This design was run with modified .lib files in place of the original ASAP7 PDK's. Gate delays, capacitances and power were changed (see the excerpt below), so these are not the results of the original ASAP7. The PDK's .lef, .gds and wire RC files are unchanged.

### config.mk
export PLATFORM = asap7
export DESIGN_NAME = cpu_wait_sequencer_flat
export DESIGN_NICKNAME = d
export VERILOG_FILES = /design/src/rtl/cpu_wait_sequencer_if.sv /design/src/rtl/cpu_wait_sequencer.sv /design/src/flat_wrapper.sv
export SDC_FILE = /design/constraint.sdc
export NUM_CORES = 1
export LEC_CHECK = 0
export BUFFER_PORTS_ARGS = -buffer_cell BUFx2_ASAP7_75t_R
export CAP_MARGIN = 25
export CORE_ASPECT_RATIO = 1.25
export CORE_MARGIN = 2
export CORE_UTILIZATION = 55
export CORNER = WC
export CTS_CLUSTER_DIAMETER = 50
export DETAILED_ROUTE_END_ITERATION = 10
export PLACE_DENSITY = 0.9
export SYNTH_ARGS = -nofsm -noshare
export SYNTH_HDL_FRONTEND = slang
export SYNTH_SLANG_ARGS = --single-unit
export TNS_END_PERCENT = 5
export WC_NLDM_LIB_FILES = /design/modified/asap7sc7p5t_AO_RVT_SS_nldm_211120.lib /design/modified/asap7sc7p5t_INVBUF_RVT_SS_nldm_220122.lib /design/modified/asap7sc7p5t_OA_RVT_SS_nldm_211120.lib /design/modified/asap7sc7p5t_SIMPLE_RVT_SS_nldm_211120.lib /design/modified/asap7sc7p5t_SEQ_RVT_SS_nldm_220123.lib
### constraint.sdc
# times in ps, capacitances in fF
create_clock -name clk -period 649 [get_ports clk]
set_input_delay 97.35 -clock clk [delete_from_list [all_inputs] [get_ports clk]]
set_output_delay 97.35 -clock clk [all_outputs]
set_load 5 [all_outputs]
### src/rtl/cpu_wait_sequencer_if.sv
// rtl/cpu_wait_sequencer_if.sv - CPU bus / phi2 handshake bundle for the wait-state sequencer
interface cpu_wait_sequencer_if;
  logic [15:0] adr;
  logic        rw;
  logic [7:0]  dat_in;
  logic        rdy;
  logic        phi2;
  logic        phi2_via;
  logic        cyc_end;
  logic        stretching;
  logic [7:0]  dat_out;
  logic        dat_oe;
  logic        timeout;

  modport master (
    output adr, rw, dat_in, rdy,
    input  phi2, phi2_via, cyc_end, stretching, dat_out, dat_oe, timeout
  );

  modport slave (
    input  adr, rw, dat_in, rdy,
    output phi2, phi2_via, cyc_end, stretching, dat_out, dat_oe, timeout
  );
endinterface

### src/rtl/cpu_wait_sequencer.sv
// rtl/cpu_wait_sequencer.sv - phi2/VIA clock generation with per-region wait states and rdy timeout
module cpu_wait_sequencer #(
  parameter int TMO_MAX = 255,
  parameter int W0_RST  = 6,
  parameter int W1_RST  = 1
) (
  input logic                  clk,
  input logic                  rst,
  cpu_wait_sequencer_if.slave  bus
);

  typedef enum logic [1:0] {LOW, HIGH, WAIT, RDYHOLD} state_t;

  localparam logic [7:0] TMO_LAST = 8'(TMO_MAX - 1);

  state_t     state, stateNext;
  logic [3:0] cnt, cntNext;
  logic [7:0] tmo, tmoNext;
  logic       setTimeout;
  logic [3:0] wcfg [4];
  logic [3:0] regionWait;
  logic       regHit;
  logic [7:0] regData;
  logic       leaving;
  logic       readOe;
  logic       regWrite;
  logic       unusedBits;

  assign unusedBits = &{1'b0, bus.dat_in[7:4]};

  // First match wins: the YMF window sits inside the I/O page ahead of the VIAs.
  always_comb begin
    regionWait = 4'd0;
    if (bus.adr >= 16'h9F40 && bus.adr <= 16'h9F41)
      regionWait = wcfg[0];
    else if (bus.adr >= 16'h9F00 && bus.adr <= 16'h9F1F)
      regionWait = wcfg[1];
    else if (bus.adr >= 16'hC000)
      regionWait = wcfg[2];
    else if (bus.adr >= 16'hA000 && bus.adr <= 16'hBFFF)
      regionWait = wcfg[3];
  end

  assign regHit  = (bus.adr >= 16'h9F70) && (bus.adr <= 16'h9F74);
  assign regData = bus.adr[2] ? {7'b0, bus.timeout} : {4'b0, wcfg[bus.adr[1:0]]};

  always_comb begin
    stateNext  = state;
    cntNext    = cnt;
    tmoNext    = tmo;
    setTimeout = 1'b0;
    case (state)
      LOW: begin
        stateNext = HIGH;
        cntNext   = regionWait;
      end
      HIGH, WAIT: begin
        if (cnt != 4'd0) begin
          stateNext = WAIT;
          cntNext   = cnt - 4'd1;
        end else if (!bus.rdy) begin
          stateNext = RDYHOLD;
          tmoNext   = 8'd0;
        end else begin
          stateNext = LOW;
        end
      end
      RDYHOLD: begin
        // A ready device always beats the guard, even on the expiry cycle.
        if (bus.rdy) begin
          stateNext = LOW;
        end else if (tmo == TMO_LAST) begin
          stateNext  = LOW;
          setTimeout = 1'b1;
        end else begin
          tmoNext = tmo + 8'd1;
        end
      end
      default: stateNext = LOW;
    endcase
  end

  assign leaving  = (state != LOW) && (stateNext == LOW);
  assign readOe   = (stateNext != LOW) && bus.rw && regHit;
  assign regWrite = leaving && !bus.rw && regHit;

  always_ff @(posedge clk) begin
    if (!rst) begin
      state          <= LOW;
      cnt            <= 4'd0;
      tmo            <= 8'd0;
      wcfg[0]        <= 4'(W0_RST);
      wcfg[1]        <= 4'(W1_RST);
      wcfg[2]        <= 4'd0;
      wcfg[3]        <= 4'd0;
      bus.phi2       <= 1'b0;
      bus.phi2_via   <= 1'b0;
      bus.cyc_end    <= 1'b0;
      bus.stretching <= 1'b0;
      bus.dat_oe     <= 1'b0;
      bus.dat_out    <= 8'd0;
      bus.timeout    <= 1'b0;
    end else begin
      state          <= stateNext;
      cnt            <= cntNext;
      tmo            <= tmoNext;
      bus.phi2       <= (stateNext != LOW);
      bus.phi2_via   <= ~bus.phi2_via;
      bus.cyc_end    <= leaving;
      bus.stretching <= (stateNext == WAIT) || (stateNext == RDYHOLD);
      bus.dat_oe     <= readOe;
      bus.dat_out    <= readOe ? regData : 8'd0;
      if (regWrite && !bus.adr[2])
        wcfg[bus.adr[1:0]] <= bus.dat_in[3:0];
      // Expiry set outranks a status write landing on the same edge.
      if (setTimeout)
        bus.timeout <= 1'b1;
      else if (regWrite && bus.adr[2])
        bus.timeout <= 1'b0;
    end
  end

endmodule
### src/flat_wrapper.sv
// flat-port wrapper written by rule: the top's interface ports become plain ports
module cpu_wait_sequencer_flat 
#(
  parameter int TMO_MAX = 255,
  parameter int W0_RST  = 6,
  parameter int W1_RST  = 1
)
  (clk, rst, bus_adr, bus_rw, bus_dat_in, bus_rdy, bus_phi2, bus_phi2_via, bus_cyc_end, bus_stretching, bus_dat_out, bus_dat_oe, bus_timeout);
  cpu_wait_sequencer_if bus_i ();
  input logic clk;
  input logic rst;
  input wire logic [$bits(bus_i.adr)-1:0] bus_adr;
  input wire logic [$bits(bus_i.rw)-1:0] bus_rw;
  input wire logic [$bits(bus_i.dat_in)-1:0] bus_dat_in;
  input wire logic [$bits(bus_i.rdy)-1:0] bus_rdy;
  output wire logic [$bits(bus_i.phi2)-1:0] bus_phi2;
  output wire logic [$bits(bus_i.phi2_via)-1:0] bus_phi2_via;
  output wire logic [$bits(bus_i.cyc_end)-1:0] bus_cyc_end;
  output wire logic [$bits(bus_i.stretching)-1:0] bus_stretching;
  output wire logic [$bits(bus_i.dat_out)-1:0] bus_dat_out;
  output wire logic [$bits(bus_i.dat_oe)-1:0] bus_dat_oe;
  output wire logic [$bits(bus_i.timeout)-1:0] bus_timeout;
  assign bus_i.adr = bus_adr;
  assign bus_i.rw = bus_rw;
  assign bus_i.dat_in = bus_dat_in;
  assign bus_i.rdy = bus_rdy;
  assign bus_phi2 = bus_i.phi2;
  assign bus_phi2_via = bus_i.phi2_via;
  assign bus_cyc_end = bus_i.cyc_end;
  assign bus_stretching = bus_i.stretching;
  assign bus_dat_out = bus_i.dat_out;
  assign bus_dat_oe = bus_i.dat_oe;
  assign bus_timeout = bus_i.timeout;
  cpu_wait_sequencer #(.TMO_MAX(TMO_MAX), .W0_RST(W0_RST), .W1_RST(W1_RST)) u_core (.clk(clk), .rst(rst), .bus(bus_i));
endmodule
### asap7_excerpts/config.mk
# From asap7/config.mk (excerpt)
# A value set with ?= is a default, which the design's own settings replace.
export DONT_USE_CELLS          = *x1p*_ASAP7* *xp*_ASAP7*
export DONT_USE_CELLS          += SDF* ICG*
export PLACE_DENSITY ?= 0.60
export MIN_ROUTING_LAYER       ?= M2
export MIN_CLK_ROUTING_LAYER   ?= M4
export MAX_ROUTING_LAYER       ?= M7
### asap7_excerpts/tech.lef
# From asap7/lef/asap7_tech_1x_201209.lef (excerpt)
LAYER M1
  TYPE ROUTING ;
  DIRECTION VERTICAL ;
  PITCH 0.036 ;
  WIDTH 0.018 ;
END M1
LAYER M2
  TYPE ROUTING ;
  DIRECTION HORIZONTAL ;
  WIDTH 0.018 ;
  PITCH 0.045 0.036 ;
END M2
LAYER M3
  TYPE ROUTING ;
  DIRECTION VERTICAL ;
  PITCH 0.036 ;
  WIDTH 0.018 ;
END M3
LAYER M4
  TYPE ROUTING ;
  DIRECTION HORIZONTAL ;
  PITCH 0.048 ;
  WIDTH 0.024 ;
END M4
LAYER M5
  TYPE ROUTING ;
  DIRECTION VERTICAL ;
  PITCH 0.048 ;
  WIDTH 0.024 ;
END M5
LAYER M6
  TYPE ROUTING ;
  DIRECTION HORIZONTAL ;
  PITCH 0.064 ;
  WIDTH 0.032 ;
END M6
LAYER M7
  TYPE ROUTING ;
  DIRECTION VERTICAL ;
  PITCH 0.064 ;
  WIDTH 0.032 ;
  TYPE ROUTING ;
  DIRECTION VERTICAL ;
END M7
# From asap7/lef/asap7sc7p5t_28_R_1x_220121a.lef (excerpt)
SITE asap7sc7p5t
  CLASS CORE ;
  SIZE 0.054 BY 0.270 ;
END asap7sc7p5t
### asap7_excerpts/setRC.tcl
# From asap7/setRC.tcl (excerpt)
# kohm/um and fF/um, for estimates until the routed wires are extracted.
set_layer_rc -layer M2 -resistance 4.62311E-02 -capacitance 1.84542E-01
set_layer_rc -layer M3 -resistance 3.63251E-02 -capacitance 1.53955E-01
set_layer_rc -layer M4 -resistance 2.03083E-02 -capacitance 1.89434E-01
set_layer_rc -layer M5 -resistance 1.93005E-02 -capacitance 1.71593E-01
set_layer_rc -layer M6 -resistance 1.18619E-02 -capacitance 1.76146E-01
set_layer_rc -layer M7 -resistance 1.25311E-02 -capacitance 1.47030E-01
set_wire_rc -signal -resistance 3.23151E-02 -capacitance 1.73323E-01
set_wire_rc -clock -resistance 5.13971E-02 -capacitance 1.44549E-01
### asap7_excerpts/modified/cells.lib
/* modified .lib (not the original values) */
/* Excerpt of the modified library that the flow read. It holds, for a selection of cell families,
   the type with the most total area after synthesis of run 1. It also covers part of the worst
   setup path after synthesis of run 1. Delay tables are given for some arcs of that path, cut to
   the rows and columns near its slews and loads. Where several tables fit an arc's edges, the
   slowest sets its delay; tables that set no delay on this path are left out. The other tables are
   samples, cut to their first index points. All files have the units and conditions of the first.
   Other cells, attributes and tables are omitted. */
/* /design/modified/asap7sc7p5t_AO_RVT_SS_nldm_211120.lib (modified) */
library (asap7sc7p5t_AO_RVT_SS_nldm_211120) {
  delay_model : table_lookup;
  capacitive_load_unit (1,ff);
  leakage_power_unit : "1pW";
  time_unit : "1ps";
  voltage_unit : "1V";
  input_threshold_pct_fall : 50;
  input_threshold_pct_rise : 50;
  nom_voltage : 0.63;
  output_threshold_pct_fall : 50;
  output_threshold_pct_rise : 50;
  slew_lower_threshold_pct_fall : 10;
  slew_lower_threshold_pct_rise : 10;
  slew_upper_threshold_pct_fall : 90;
  slew_upper_threshold_pct_rise : 90;
  lu_table_template (delay_template_7x7_x1) {
    variable_1 : input_net_transition;
    variable_2 : total_output_net_capacitance;
  }
  power_lut_template (power_template_7x7_x1) {
    variable_1 : input_transition_time;
    variable_2 : total_output_net_capacitance;
  }
  cell (AO21x1_ASAP7_75t_R) {
    area : 0.08748;
    leakage_power () {
      value : 1084.99;
    }
    pin (Y) {
      direction : output;
      function : "(A1 * A2) + (B)";
      max_capacitance : 46.08;
      internal_power () {
        related_pin : "B";
        when : "(!A1 * !A2)";
        rise_power (power_template_7x7_x1) {
          index_1 ("5, 10, 20");
          index_2 ("0.72, 1.44, 2.88");
          values ( \
            "0.14697, 0.151791, 0.155476", \
            "0.142713, 0.147721, 0.151753", \
            "0.134885, 0.139316, 0.144334" \
          );
        }
      }
    }
    pin (A1) {
      direction : input;
      capacitance : 0.401315;
    }
    pin (A2) {
      direction : input;
      capacitance : 0.412037;
    }
    pin (B) {
      direction : input;
      capacitance : 0.41273;
    }
  }
  cell (AOI211x1_ASAP7_75t_R) {
    area : 0.17496;
    pin (Y) {
      direction : output;
      function : "(!A1 * !B * !C) + (!A2 * !B * !C)";
      max_capacitance : 46.08;
      timing () {
        related_pin : "A1";
        timing_sense : negative_unate;
        timing_type : combinational;
        cell_rise (delay_template_7x7_x1) {
          index_1 ("20, 40");
          index_2 ("1.44, 2.88, 5.76");
          values ( \
            "19.5974, 28.486, 46.2104", \
            "22.1045, 31.03, 48.7569" \
          );
        }
      }
    }
    pin (A1) {
      direction : input;
      capacitance : 0.59337;
    }
    pin (A2) {
      direction : input;
      capacitance : 0.657432;
    }
    pin (B) {
      direction : input;
      capacitance : 0.63969;
    }
    pin (C) {
      direction : input;
      capacitance : 0.705439;
    }
  }
}
/* /design/modified/asap7sc7p5t_INVBUF_RVT_SS_nldm_220122.lib (modified) */
library (asap7sc7p5t_INVBUF_RVT_SS_nldm_211120) {
  lu_table_template (delay_template_7x7_x1) {
    variable_1 : input_net_transition;
    variable_2 : total_output_net_capacitance;
  }
  power_lut_template (power_template_7x7_x1) {
    variable_1 : input_transition_time;
    variable_2 : total_output_net_capacitance;
  }
  cell (BUFx2_ASAP7_75t_R) {
    area : 0.0729;
    leakage_power () {
      value : 1621.87;
    }
    pin (Y) {
      direction : output;
      function : "A";
      max_capacitance : 92.16;
      timing () {
        related_pin : "A";
        timing_sense : positive_unate;
        timing_type : combinational;
        cell_rise (delay_template_7x7_x1) {
          index_1 ("20, 40, 80");
          index_2 ("2.88, 5.76");
          values ( \
            "23.9159, 30.4911", \
            "28.5572, 35.1386", \
            "35.5888, 42.2564" \
          );
        }
      }
      internal_power () {
        related_pin : "A";
        rise_power (power_template_7x7_x1) {
          index_1 ("5, 10");
          index_2 ("1.44, 2.88");
          values ( \
            "0.149258, 0.156056", \
            "0.147195, 0.153765" \
          );
        }
      }
    }
    pin (A) {
      direction : input;
      capacitance : 0.440655;
    }
  }
  cell (BUFx3_ASAP7_75t_R) {
    area : 0.08748;
    pin (Y) {
      direction : output;
      function : "A";
      max_capacitance : 92.16;
      timing () {
        related_pin : "A";
        timing_sense : positive_unate;
        timing_type : combinational;
        cell_fall (delay_template_7x7_x1) {
          index_1 ("5, 10, 20");
          index_2 ("2.88, 5.76, 11.52");
          values ( \
            "19.1679, 23.0191, 29.7986", \
            "20.2766, 24.112, 30.9068", \
            "22.7639, 26.6087, 33.4091" \
          );
        }
      }
    }
    pin (A) {
      direction : input;
      capacitance : 0.511305;
    }
  }
  cell (INVx1_ASAP7_75t_R) {
    area : 0.04374;
    leakage_power () {
      value : 452.581;
    }
    pin (Y) {
      direction : output;
      function : "!A";
      max_capacitance : 46.08;
      timing () {
        related_pin : "A";
        timing_sense : negative_unate;
        timing_type : combinational;
        cell_rise (delay_template_7x7_x1) {
          index_1 ("5, 10, 20");
          index_2 ("0.72, 1.44, 2.88");
          values ( \
            "9.83667, 14.4771, 23.6399", \
            "11.5884, 16.2608, 25.4342", \
            "15.0579, 19.8285, 29.0224" \
          );
        }
      }
    }
    pin (A) {
      direction : input;
      capacitance : 0.561403;
    }
  }
}
/* /design/modified/asap7sc7p5t_OA_RVT_SS_nldm_211120.lib (modified) */
library (asap7sc7p5t_OA_RVT_SS_nldm_211120) {
  lu_table_template (delay_template_7x7_x1) {
    variable_1 : input_net_transition;
    variable_2 : total_output_net_capacitance;
  }
  cell (OA211x2_ASAP7_75t_R) {
    area : 0.11664;
    leakage_power () {
      value : 1234.6;
    }
    pin (Y) {
      direction : output;
      function : "(A1 * B * C) + (A2 * B * C)";
      max_capacitance : 92.16;
    }
    pin (A1) {
      direction : input;
      capacitance : 0.457043;
    }
    pin (A2) {
      direction : input;
      capacitance : 0.486217;
    }
    pin (B) {
      direction : input;
      capacitance : 0.368591;
    }
    pin (C) {
      direction : input;
      capacitance : 0.378908;
    }
  }
  cell (OA21x2_ASAP7_75t_R) {
    area : 0.10206;
    pin (Y) {
      direction : output;
      function : "(A1 * B) + (A2 * B)";
      max_capacitance : 92.16;
      timing () {
        related_pin : "A1";
        timing_sense : positive_unate;
        timing_type : combinational;
        cell_fall (delay_template_7x7_x1) {
          index_1 ("10, 20, 40");
          index_2 ("1.44, 2.88, 5.76");
          values ( \
            "40.6001, 46.315, 55.695", \
            "43.0787, 48.8107, 58.1844", \
            "48.2047, 53.8989, 63.2804" \
          );
        }
      }
      timing () {
        related_pin : "B";
        timing_sense : positive_unate;
        timing_type : combinational;
        when : "(A1 * !A2)";
        cell_rise (delay_template_7x7_x1) {
          index_1 ("20, 40, 80");
          index_2 ("1.44, 2.88");
          values ( \
            "38.057, 44.3143", \
            "43.4025, 49.6561", \
            "52.3169, 58.7529" \
          );
        }
      }
    }
    pin (A1) {
      direction : input;
      capacitance : 0.518135;
    }
    pin (A2) {
      direction : input;
      capacitance : 0.548353;
    }
    pin (B) {
      direction : input;
      capacitance : 0.536924;
    }
  }
}
/* /design/modified/asap7sc7p5t_SIMPLE_RVT_SS_nldm_211120.lib (modified) */
library (asap7sc7p5t_SIMPLE_RVT_SS_nldm_211120) {
  lu_table_template (delay_template_7x7_x1) {
    variable_1 : input_net_transition;
    variable_2 : total_output_net_capacitance;
  }
  cell (AND2x2_ASAP7_75t_R) {
    area : 0.08748;
    leakage_power () {
      value : 1558.34;
    }
    pin (Y) {
      direction : output;
      function : "(A * B)";
      max_capacitance : 92.16;
    }
    pin (A) {
      direction : input;
      capacitance : 0.353522;
    }
    pin (B) {
      direction : input;
      capacitance : 0.387407;
    }
  }
  cell (AND4x1_ASAP7_75t_R) {
    area : 0.10206;
    pin (Y) {
      direction : output;
      function : "(A * B * C * D)";
      max_capacitance : 46.08;
      timing () {
        related_pin : "D";
        timing_sense : positive_unate;
        timing_type : combinational;
        cell_rise (delay_template_7x7_x1) {
          index_1 ("20, 40");
          index_2 ("1.44, 2.88");
          values ( \
            "48.7108, 58.8161", \
            "51.773, 61.8477" \
          );
        }
      }
    }
    pin (A) {
      direction : input;
      capacitance : 0.436918;
    }
    pin (B) {
      direction : input;
      capacitance : 0.403643;
    }
    pin (C) {
      direction : input;
      capacitance : 0.400774;
    }
    pin (D) {
      direction : input;
      capacitance : 0.41592;
    }
  }
  cell (NAND2x1_ASAP7_75t_R) {
    area : 0.08748;
    leakage_power () {
      value : 652.736;
    }
    pin (Y) {
      direction : output;
      function : "(!A) + (!B)";
      max_capacitance : 46.08;
      timing () {
        related_pin : "A";
        timing_sense : negative_unate;
        timing_type : combinational;
        cell_rise (delay_template_7x7_x1) {
          index_1 ("5, 10, 20");
          index_2 ("0.72, 1.44");
          values ( \
            "13.1337, 17.2982", \
            "14.5763, 18.7766", \
            "17.6803, 21.8551" \
          );
        }
      }
    }
    pin (A) {
      direction : input;
      capacitance : 0.665927;
    }
    pin (B) {
      direction : input;
      capacitance : 0.6656;
    }
  }
  cell (NOR2x1_ASAP7_75t_R) {
    area : 0.08748;
    leakage_power () {
      value : 1149.65;
    }
    pin (Y) {
      direction : output;
      function : "(!A * !B)";
      max_capacitance : 46.08;
      timing () {
        related_pin : "A";
        timing_sense : negative_unate;
        timing_type : combinational;
        cell_rise (delay_template_7x7_x1) {
          index_1 ("5, 10");
          index_2 ("0.72, 1.44, 2.88");
          values ( \
            "11.2952, 15.0618, 22.5127", \
            "12.6172, 16.4117, 23.8933" \
          );
        }
      }
    }
    pin (A) {
      direction : input;
      capacitance : 0.770968;
    }
    pin (B) {
      direction : input;
      capacitance : 0.783636;
    }
  }
  cell (OR4x1_ASAP7_75t_R) {
    area : 0.10206;
    leakage_power () {
      value : 464.828;
    }
    pin (Y) {
      direction : output;
      function : "(A) + (B) + (C) + (D)";
      max_capacitance : 46.08;
      timing () {
        related_pin : "D";
        timing_sense : positive_unate;
        timing_type : combinational;
        cell_fall (delay_template_7x7_x1) {
          index_1 ("5, 10, 20");
          index_2 ("1.44, 2.88");
          values ( \
            "62.5465, 72.5786", \
            "63.5776, 73.5748", \
            "65.3627, 75.3568" \
          );
        }
      }
    }
    pin (A) {
      direction : input;
      capacitance : 0.487509;
    }
    pin (B) {
      direction : input;
      capacitance : 0.448694;
    }
    pin (C) {
      direction : input;
      capacitance : 0.445151;
    }
    pin (D) {
      direction : input;
      capacitance : 0.461952;
    }
  }
  cell (TIELOx1_ASAP7_75t_R) {
    area : 0.04374;
    leakage_power () {
      value : 0.822282;
    }
    pin (L) {
      direction : output;
      function : "0";
    }
  }
  cell (XNOR2x2_ASAP7_75t_R) {
    area : 0.16038;
    leakage_power () {
      value : 1607.18;
    }
    pin (Y) {
      direction : output;
      function : "(A * B) + (!A * !B)";
      max_capacitance : 92.16;
      timing () {
        related_pin : "A";
        timing_sense : positive_unate;
        timing_type : combinational;
        when : "B";
        cell_rise (delay_template_7x7_x1) {
          index_1 ("5, 10, 20");
          index_2 ("1.44, 2.88");
          values ( \
            "29.6478, 35.1193", \
            "30.8782, 36.3517", \
            "33.3033, 38.7667" \
          );
        }
      }
    }
    pin (A) {
      direction : input;
      capacitance : 0.857081;
    }
    pin (B) {
      direction : input;
      capacitance : 0.815851;
    }
  }
}
/* /design/modified/asap7sc7p5t_SEQ_RVT_SS_nldm_220123.lib (modified) */
library (asap7sc7p5t_SEQ_RVT_SS_nldm_220123) {
  lu_table_template (delay_template_7x7) {
    variable_1 : input_net_transition;
    variable_2 : total_output_net_capacitance;
  }
  power_lut_template (passive_power_template_7x1) {
    variable_1 : input_transition_time;
  }
  cell (DFFHQNx1_ASAP7_75t_R) {
    area : 0.2916;
    leakage_power () {
      value : 1542.64;
    }
    pin (QN) {
      direction : output;
      function : "IQN";
      max_capacitance : 46.08;
      timing () {
        related_pin : "CLK";
        timing_sense : non_unate;
        timing_type : rising_edge;
        cell_rise (delay_template_7x7) {
          index_1 ("5, 10");
          index_2 ("0.72, 1.44");
          values ( \
            "48.2255, 53.5743", \
            "49.4903, 54.8355" \
          );
        }
      }
    }
    pin (CLK) {
      direction : input;
      capacitance : 0.424306;
      internal_power () {
        when : "(!D * !QN)";
        fall_power (passive_power_template_7x1) {
          index_1 ("5, 10");
          values ( \
            "0.708544, 0.705242" \
          );
        }
      }
    }
    pin (D) {
      direction : input;
      capacitance : 0.49849;
    }
    ff (IQN,IQNN) {
      clocked_on : "CLK";
      next_state : "!D";
    }
  }
}
Results with the modified .lib:
# Use of the excerpt's cells after synthesis of run 1
[synth_cells_by_type]
columns = ["cell", "n", "total_area_um2"]
rows = [
  ["DFFHQNx1", 39, 11.372],
  ["BUFx2", 33, 2.406],
  ["AO21x1", 27, 2.362],
  ["INVx1", 44, 1.925],
  ["AND2x2", 21, 1.837],
  ["NAND2x1", 18, 1.575],
  ["OA211x2", 13, 1.516],
  ["NOR2x1", 16, 1.400],
  ["OA21x2", 10, 1.021],
  ["OR4x1", 8, 0.816],
  ["AND4x1", 7, 0.714],
  ["BUFx3", 7, 0.612],
  ["AOI211x1", 3, 0.525],
  ["XNOR2x2", 2, 0.321],
  ["TIELOx1", 1, 0.044],
  ["other types (13)", 72, 8.296],
  ["all cells", 321, 36.742],
]

# Slew, load and delay along the worst setup path after synthesis of run 1
# OpenSTA, ideal clock, no wires.
[synth_launch]
path_kind = "input to register"
input_arrival_ps = 97.4
[synth_path_arcs]
columns = ["cell", "pins", "edge_in_out", "input_slew_ps", "fanout", "load_fF", "arc_delay_ps"]
rows = [
  ["BUFx3", "A to Y", "fall to fall", 0.0, 10, 5.61, 21.7],
  ["OA21x2", "A1 to Y", "fall to fall", 17.6, 1, 0.46, 38.6],
  ["OR4x1", "D to Y", "fall to fall", 14.0, 3, 1.84, 67.1],
  ["AOI211x1", "A1 to Y", "fall to rise", 33.7, 7, 2.55, 28.2],
  ["BUFx2", "A to Y", "rise to rise", 44.4, 10, 3.56, 30.9],
  ["AND4x1", "D to Y", "rise to rise", 21.6, 3, 1.61, 50.1],
  ["OA21x2", "B to Y", "rise to rise", 32.5, 1, 0.50, 37.3],
]
[synth_capture]
arrival_time_ps = 371.3
t_required_ps = 629.1
path_slack_ps = 257.8

Results with the modified .lib:
==> results of run 1 <==
## placed cells by master, fill, tap and decap left out, types with 4 or more instances in the layout
cell type	n
AND2x2	21
AND3x1	8
AND4x1	7
AND5x1	15
AO21x1	27
AO22x1	5
AO32x1	12
BUFx2	38
DFFHQNx1	39
INVx1	44
NAND2x1	18
NOR2x1	16
OA211x2	13
OA21x2	10
OR2x2	6
OR3x1	7
OR4x1	8
OR5x1	6
TIELOx1	4
## state kept, by name (all words and copies together) (netlist names)
signal                 flops
u_core.bus.phi2_via        1
u_core.cnt                 4
u_core.bus.cyc_end         1
u_core.bus.dat_oe          1
u_core.bus.stretching      1
u_core.tmo                 8
u_core.wcfg               16
u_core.bus.timeout         1
u_core.state               1
u_core.bus.phi2            1
u_core.bus.dat_out         4
## cells by family (layout without fill, tap and decap cells)
| kind of cell | Yosys count | after routing |
|---|---|---|
| buffers and inverters | 87 | 85 |
| and+or+nand+nor | 114 | 114 |
| other | 1 | 4 |
| AOI/OAI and AO/OA | 78 | 78 |
| xor gates and xnor gates | 2 | 2 |
| DFF | 39 | 39 |
## worst max-delay path by stage
| stage | start | end | slack, ps |
|---|---|---|---|
| floorplan | bus_adr[14] | u_core.bus.dat_out[1] | 258 |
| global placement | bus_adr[14] | u_core.bus.dat_out[1] | 224 |
| detailed placement | bus_adr[14] | u_core.bus.dat_out[3] | 224 |
| CTS | u_core.tmo[5] | u_core.wcfg[0][2] | 256 |
| global route | u_core.tmo[5] | u_core.wcfg[0][2] | 239 |
| finish | u_core.tmo[5] | u_core.wcfg[0][2] | 252 |
## metal layers
| metal | share of wire | vias up | GRT usage |
|---|---|---|---|
| M3 | 0.50 | 181 | 0.1196 |
| M4 | 0.096 | 36 | 0.01873 |
| M6 | 0 | 0 | 0 |
| M7 | 0 | - | 0 |
| M5 | 0.039 | 0 | 0.02040 |
| M1 | - | 1107 | - |
| M2 | 0.36 | 1410 | 0.1215 |
## worst reg2reg max path, stage delays in order, from the launching register on
cell and delay (ps):
DFFHQNx1 71, OR4x1 61, OR4x1 82, AOI211x1 64
AND4x1 65, OA21x2 39
## power breakdown
part | switching, mW | internal [mW]
clock network | 0.0187 | 0.00889
registers | 0.00286 | 0.0964
logic | 0.0243 | 0.0332
total | 0.0460 | 0.138
## area by class of cell
cell class | count | area [um^2] | area share
tie | 4 | 0.1750 | 0.004563
multi-input combinational | 194 | 19.95 | 0.5202
sequential | 39 | 11.37 | 0.2966
tap | 66 | 1.925 | 0.05019
clock buffer | 5 | 0.3645 | 0.009506
clock inverter | 3 | 0.2333 | 0.006084
inverter | 44 | 1.925 | 0.05019
timing repair buffer | 33 | 2.406 | 0.06274
## through the flow
step / total power [mW] / cells
after floorplan: 0.1543 / 324
after global placement: 0.1601 / 380
after detailed placement: 0.1606 / 380
after CTS: 0.1850 / 388
after global routing: 0.1899 / 388
final: 0.1847 / 388
==> results.cfg, run 1 <==
[cells_and_area]
nFillCells = 328
fin_util = 0.5948
design_area_um2 = 38.35
final_nets = 349
syn_to_final_growth_pct = 4.364
antennaDiodeCount = 0
layout-drive-gt1-share = 0.2950

[worst_setup_path]
worstSetupPathDepth = 5
rr_worst_depth = 5
crit_path_frequent_cell = OR4x1
critPathBufInv = 0
crit_family = simple AND/OR/NAND/NOR gates
rrSetupSlack_ps = 252
max_stage_delay_ps = 82
worstSetupStartpointType = register
slowest_stage = OR4x1
worstPathArrival_ps = 433
critical_path_peak_fanout = 16
worstReg2RegStart = u_core.tmo[5]
worstSetupPathType = register to register
rr_endpoint = u_core.wcfg[0][2]
required_ps = 685
cp-end-kind = register
crit_chain = OR4x1 -> OR4x1 -> AOI211x1 -> AND4x1 -> OA21x2

[floorplanning]
die_y_um = 13.14
coreArea_um2 = 64.47
io_pins = 42
die_w_um = 11.31
rows = 33
initial_core_util = 0.5699
dieArea_um2 = 148.6

[cts]
tritoncts = done
cts_buffers = 5
cts_sinks = 39
cts_resized = 0
path_clk_slew_ps = 40
clock_latency_ps = 53
postCtsSetupBuffers = 0
cts_hold_buf = 0
cts-root-buf = BUFx2
cts_max_level = 2
clockBufferDepth = 2

[sta]
finalHoldViolCount = 0
drv_slew = 0
setup_ws_ps = 252.2
period_minus_slack_ps = 396.8
tightest_slew_ps = 167.6
setup-tns-final_ps = 0
rsz0062_at_grt = false
slew_headroom = 0.4762
holdWs_ps = 66.84
fin_crit_sh = 0.6114
max_freq_mhz = 2520
report.final.setup_viol = 0
skew_ps = 6.562

[route]
wl_m4_um = 67
first_pass_iters = 2
initialDrtViolationCount = 73
routedLengthm2_um = 251
post_drt_via_cell_ratio = 7.046
routed_wl_um = 698
vias = 2734
routedWlPerCell_um = 1.799
m3WireLength_um = 351
ant_nets = 0
drc_errors = 0

[logic_synthesis]
synthSimpleGateAreaFrac = 0.2980
netlist_instances = 321
synth_top_area_share = 0.3095
synth_top_area_cell = DFFHQNx1
synth_compound_area_frac = 0.2361
synthArstFlopShare = 0
synth_warnings = 1
ys_seq_elements = 39
syn-cell-area_um2 = 36.74
synth_comb_area_leader = simple AND/OR/NAND/NOR gates
synth.avg_cell_area_um2 = 0.1145
ys_types = 28
synth_area_leaders = DFFHQNx1 31%, BUFx2 6.5%, AO21x1 6.4%
ys_seq_area_frac = 0.3095
ys.flop_type = DFFHQNx1
synth-xor-area-share = 0.008730
synth.most_common_cell = INVx1
synthAdderAreaFrac = 0
yosys-top-cells-count = 44 x INVx1, 39 x DFFHQNx1, 33 x BUFx2

[power]
ir_drop_mv = 1.094
power_leakage_nw = 278.4
powerDensity_mw_per_mm2 = 4816

[run_status]
status = finished clean

[hold_path]
hold_depth = 1
hold_path_class = register to register
min_to = u_core.bus.phi2_via
worstHoldStart = u_core.bus.phi2_via

[global_route]
grt_pass1_wl_um = 1145
grt.total_usage = 0.05784
grt_pass1_vias = 2558
grt-ovfl-total = 0
grt_max_degree = 58

[place]
dpl-instance-area_um2 = 37.75
portBuffers = 33
pre_cts_ws_ps = 223.8
dp_hpwl_um = 548.7
place.gp.congestion = 0.5851

[job]
max_cap_viol_count = 0
Note: power is estimated with default switching activity, not from simulation.
==> inputs of run 2 (changes only) <==
- ABC_AREA: default -> 1
- CORE_UTILIZATION: 55 -> 52
- PLACE_DENSITY: 0.9 -> 0.89
- clock period: 649 -> 355 ps (I/O delays scaled with it)
Results with the modified .lib:
==> results.cfg, run 2 <==
[worst_setup_path]
rrSetupSlack_ps = 28
crit_end = u_core.wcfg[2][2]
worstSetupStartpointType = register
worstReg2RegStart = u_core.bus.stretching
worstSetupPathType = register to register
max_stage_delay_ps = 70
crit_chain = NOR2x2 -> INVx6 -> NOR2x2 -> AOI21x1 -> AOI211x1 -> NAND2x2 -> NOR2x2 -> BUFx3 -> NAND3x1 -> NAND2x2
crit_path_start = u_core.bus.stretching
cp-end-kind = register
slowest_stage = DFFHQNx1
rr_worst_depth = 10
required_ps = 391
worstPathArrival_ps = 363
critical_path_peak_fanout = 13
crit_path_frequent_cell = NOR2x2
rr_endpoint = u_core.wcfg[2][2]

[sta]
drv_slew = 0
rsz0062_at_grt = false
tightest_slew_ps = 87.40
setup-tns-final_ps = 0
skew_ps = 5.972
finalHoldViolCount = 0
max_freq_mhz = 3055
report.final.setup_viol = 0
slew_headroom = 0.7269
fin_crit_sh = 0.9222
period_minus_slack_ps = 327.4

[logic_synthesis]
ys_seq_elements = 39
netlist_instances = 314
ys.flop_type = DFFHQNx1
synth_top_area_share = 0.3007
synthArstFlopShare = 0
synth_area_leaders = DFFHQNx1 30%, NAND2x1 8.6%, INVx1 7.3%
synth.most_common_cell = INVx1
ys_seq_area_frac = 0.3007
yosys-top-cells-count = 63 x INVx1, 39 x DFFHQNx1, 37 x NAND2x1
synth_warnings = 1
syn-cell-area_um2 = 37.82
ys_types = 38
synth_top_area_cell = DFFHQNx1
synth.avg_cell_area_um2 = 0.1204

[cts]
clock_latency_ps = 52
cts_hold_buf = 0
path_clk_slew_ps = 38
clockBufferDepth = 2
cts-root-buf = BUFx2
cts_max_level = 2
cts_buffers = 5
tritoncts = done
cts_resized = 0
cts_sinks = 39
postCtsSetupBuffers = 0

[cells_and_area]
final_nets = 374
final_common_cell = INVx1
antennaDiodeCount = 0
regMostFlops = u_core.wcfg
fin_util = 0.6036
layout-drive-gt1-share = 0.2572
syn_to_final_growth_pct = 10.75
final_cell_mix = 63 x INVx1, 39 x BUFx2, 39 x DFFHQNx1
top_regs = u_core.wcfg x16, u_core.tmo x8
largest_register_ffs = 16
finalNonFillerCells = 414

[hold_path]
hold_path_class = input port to register

[route]
initialDrtViolationCount = 44
vias = 2512
m3WireLength_um = 332
routed_wl_um = 659
first_pass_iters = 4
routedLengthm2_um = 250
wl_m4_um = 61
ant_nets = 0
routedWlPerCell_um = 1.592
drc_errors = 0
post_drt_via_cell_ratio = 6.068

[place]
portBuffers = 33
place.gp.congestion = 0.5498
dp_hpwl_um = 551.5
placed_cells = 407

[floorplanning]
rows = 34
dieArea_um2 = 157.4
initial_core_util = 0.5450
die_y_um = 13.53
io_pins = 42
coreArea_um2 = 69.40
die_w_um = 11.63

[power]
fin_total_pwr_mw = 0.3965
ir_drop_mv = 2.414
power_leakage_nw = 291.8
powerDensity_mw_per_mm2 = 9466

[job]
max_cap_viol_count = 0

[global_route]
grt_max_degree = 14
grt_pass1_vias = 2398
grt-ovfl-total = 0
grt.total_usage = 0.05302
grt_pass1_wl_um = 1101

[run_status]
status = finished clean
-- run 2: changes by cell type after synthesis, moves of 15 or more --
cell	delta
AND5x1	-15
AOI21x1	+18
AND2x2	-18
NAND2x1	+19
BUFx2	-21
INVx1	+19
-- run 2: through the flow --
stage,hold WS (ps),worst slack [ps],area (um^2)
after global placement,49.40,35.81,41.38
final,27.85,27.62,41.89
after floorplan,48.19,59.78,37.95
after detailed placement,49.78,31.83,41.38
after CTS,28.70,31.27,41.89
after global routing,25.31,14.55,41.89
-- run 2: area by class of cell --
| type | count | area, um^2 |
|---|---|---|
| clock inverter | 1 | 0.07290 |
| timing repair buffer | 36 | 2.668 |
| fill | 363 | 27.51 |
| tap | 68 | 1.983 |
| multi-input combinational | 193 | 22.12 |
| sequential | 39 | 11.37 |
| clock buffer | 6 | 0.4374 |
| inverter | 67 | 3.062 |
| tie | 4 | 0.1750 |
-- run 2: worst max-delay path, delay by kind of cell, from the launching register on --
kind                   cells  cell delay, ps
AO/OA/AOI/OAI              2              49
buffers and inverters      2              63
flip-flops                 1              70
AND/OR/NAND/NOR            6             124
-- run 2: worst min-delay path by stage --
stage,to,cells past startpoint,startpoint
final,u_core.wcfg[1][0],3,bus_dat_in[0]
after global routing,u_core.wcfg[1][0],3,bus_dat_in[0]
after CTS,u_core.wcfg[1][0],3,bus_dat_in[0]
after detailed placement,u_core.wcfg[1][0],1,u_core.wcfg[1][0]
after global placement,u_core.tmo[7],1,u_core.tmo[7]
after floorplan,u_core.tmo[7],1,u_core.tmo[7]
-- run 2: routing by layer --
metal,track usage,up-vias,part of all wire
M7,0,-,0
M6,0,0,0
M5,0.01278,0,0.023
M4,0.02026,20,0.093
M3,0.1126,122,0.50
M2,0.1103,1320,0.38
M1,-,1050,-
-- run 2: kinds of logic (layout without fill, tap and decap cells) --
group	Yosys count	after routing	share of synthesized area
AOI/OAI and AO/OA	69	69	0.2236
xor gates and xnor gates	1	1	0.004241
buffers and inverters	81	110	0.1133
DFF	39	39	0.3007
other	1	4	0.001157
and+or+nand+nor	123	123	0.3570
-- run 2: report_power, final --
group	total (mW)	switching, mW	internal (mW)
Combinational	0.154	0.0749	0.0790
Sequential	0.195	0.00764	0.188
Clock	0.0471	0.0312	0.0160
==> inputs of run 3 (changes only) <==
- CORE_UTILIZATION: 52 -> 50
- PLACE_DENSITY: 0.89 -> 0.86
Results with the modified .lib:
==> results.cfg, run 3 (synthesis results as in run 2) <==
[cts]
clock_latency_ps = 51
cts_max_level = 2
path_clk_slew_ps = 35
postCtsSetupBuffers = 0
cts_resized = 0
cts_buffers = 5
cts-root-buf = BUFx2
clockBufferDepth = 2
cts_sinks = 39
cts_hold_buf = 0
tritoncts = done

[cells_and_area]
fin_util = 0.5764
design_area_um2 = 42.06
syn_to_final_growth_pct = 11.22
nFillCells = 413
top_regs = u_core.wcfg x16, u_core.tmo x8
layout-drive-gt1-share = 0.2594
final_nets = 374
regMostFlops = u_core.wcfg
final_common_cell = INVx1
final_cell_mix = 63 x INVx1, 40 x BUFx2, 39 x DFFHQNx1
antennaDiodeCount = 0
largest_register_ffs = 16

[power]
fin_total_pwr_mw = 0.3979
p_sw_mw = 0.1132
powerDensity_mw_per_mm2 = 9458
combPwrFrac = 0.387
swShare = 0.2845
seqPwrFrac = 0.491
power_leakage_nw = 295.3
clkPwrFrac = 0.122
ir_drop_mv = 2.098
p_int_mw = 0.2844

[place]
dpl-instance-area_um2 = 41.49
place.gp.congestion = 0.5409
portBuffers = 33
dp_hpwl_um = 564.1

[sta]
skew_ps = 5.131
drv_slew = 0
slew_headroom = 0.7287
setup-tns-final_ps = 0
report.final.setup_viol = 0
holdWs_ps = 30.70
finalHoldViolCount = 0
tightest_slew_ps = 86.81
fin_crit_sh = 0.9288
rsz0062_at_grt = false
period_minus_slack_ps = 329.7
max_freq_mhz = 3033

[global_route]
grt.total_usage = 0.05097
grt_pass1_wl_um = 1092
grt_max_degree = 14
grt-ovfl-total = 0
grt_pass1_vias = 2496

[worst_setup_path]
max_stage_delay_ps = 70
slowest_stage = DFFHQNx1
rr_worst_depth = 10
rrSetupSlack_ps = 25
worstSetupPathType = register to register
rr_endpoint = u_core.wcfg[2][3]
required_ps = 391
crit_family = simple AND/OR/NAND/NOR gates
crit_chain = NAND2x1 -> INVx2 -> NOR2x2 -> NAND2x1 -> AOI211x1 -> NAND2x2 -> NOR2x2 -> AOI21x1 -> NAND2x1 -> NAND2x2
worstReg2RegStart = u_core.bus.stretching
critical_path_peak_fanout = 10
worstPathArrival_ps = 365
critPathBufInv = 1
cp-end-kind = register
crit_path_frequent_cell = NAND2x1
worstSetupPathDepth = 10
worstSetupStartpointType = register

[route]
routedLengthm2_um = 222
ant_nets = 0
wl_m4_um = 40
routed_wl_um = 664
post_drt_via_cell_ratio = 6.050
m3WireLength_um = 358
initialDrtViolationCount = 60
vias = 2523
first_pass_iters = 2
routedWlPerCell_um = 1.592
drc_errors = 0

[hold_path]
hold_path_class = input port to register
hold_depth = 3
worstHoldStart = bus_dat_in[2]
min_to = u_core.wcfg[0][2]

[floorplanning]
die_w_um = 11.78
die_y_um = 13.72
coreArea_um2 = 72.97
io_pins = 42
dieArea_um2 = 161.6
initial_core_util = 0.5183
rows = 35

[job]
max_cap_viol_count = 0

[run_status]
status = finished clean
run 3: cell type report:
type                       count  area [um^2]  share of cell area
multi-input combinational    193        22.12              0.5258
sequential                    39        11.37              0.2704
tie                            4       0.1750            0.004159
inverter                      67        3.062             0.07279
tap                           70        2.041             0.04853
clock buffer                   7       0.5103             0.01213
timing repair buffer          36        2.726             0.06482
clock inverter                 1      0.05832            0.001386
run 3: metal layers:
metal,part of all wire,GRT usage
M3,0.54,0.1134
M7,0,0
M6,0,0
M4,0.060,0.01674
M2,0.33,0.09171
M5,0.063,0.02393
run 3: worst max path at each step:
stage | to | from | slack [ps]
3_3_place_gp | u_core.wcfg[2][2] | u_core.bus.stretching | 34
6_report | u_core.wcfg[2][3] | u_core.bus.stretching | 25
5_1_grt | u_core.wcfg[2][3] | u_core.bus.stretching | 12
4_1_cts | u_core.wcfg[2][3] | u_core.bus.stretching | 25
3_5_place_dp | u_core.wcfg[2][3] | u_core.bus.stretching | 31
2_1_floorplan | u_core.wcfg[0][0] | u_core.bus.stretching | 60
run 3: per-stage QoR:
| step | std cells | setup WS, ps |
|---|---|---|
| global placement | 409 | 34.43 |
| floorplan | 317 | 59.78 |
| detailed placement | 409 | 30.61 |
| finish | 417 | 25.27 |
| global route | 417 | 12.03 |
| CTS | 417 | 25.17 |
run 3: power by group through the flow:
stage	Sequential, mW	Clock [mW]	Combinational (mW)
finish	0.195	0.0486	0.154
global route	0.196	0.0524	0.162
CTS	0.195	0.0487	0.154
detailed placement	0.202	0	0.154
global placement	0.201	0	0.153
floorplan	0.201	0	0.136
run 3: worst register-to-register path: stages, from the launching register on:
cell and delay, ps:
DFFHQNx1 70, NAND2x1 25, INVx2 23, NOR2x2 21
NAND2x1 23, AOI211x1 33, NAND2x2 28, NOR2x2 30
AOI21x1 28, NAND2x1 20, NAND2x2 14
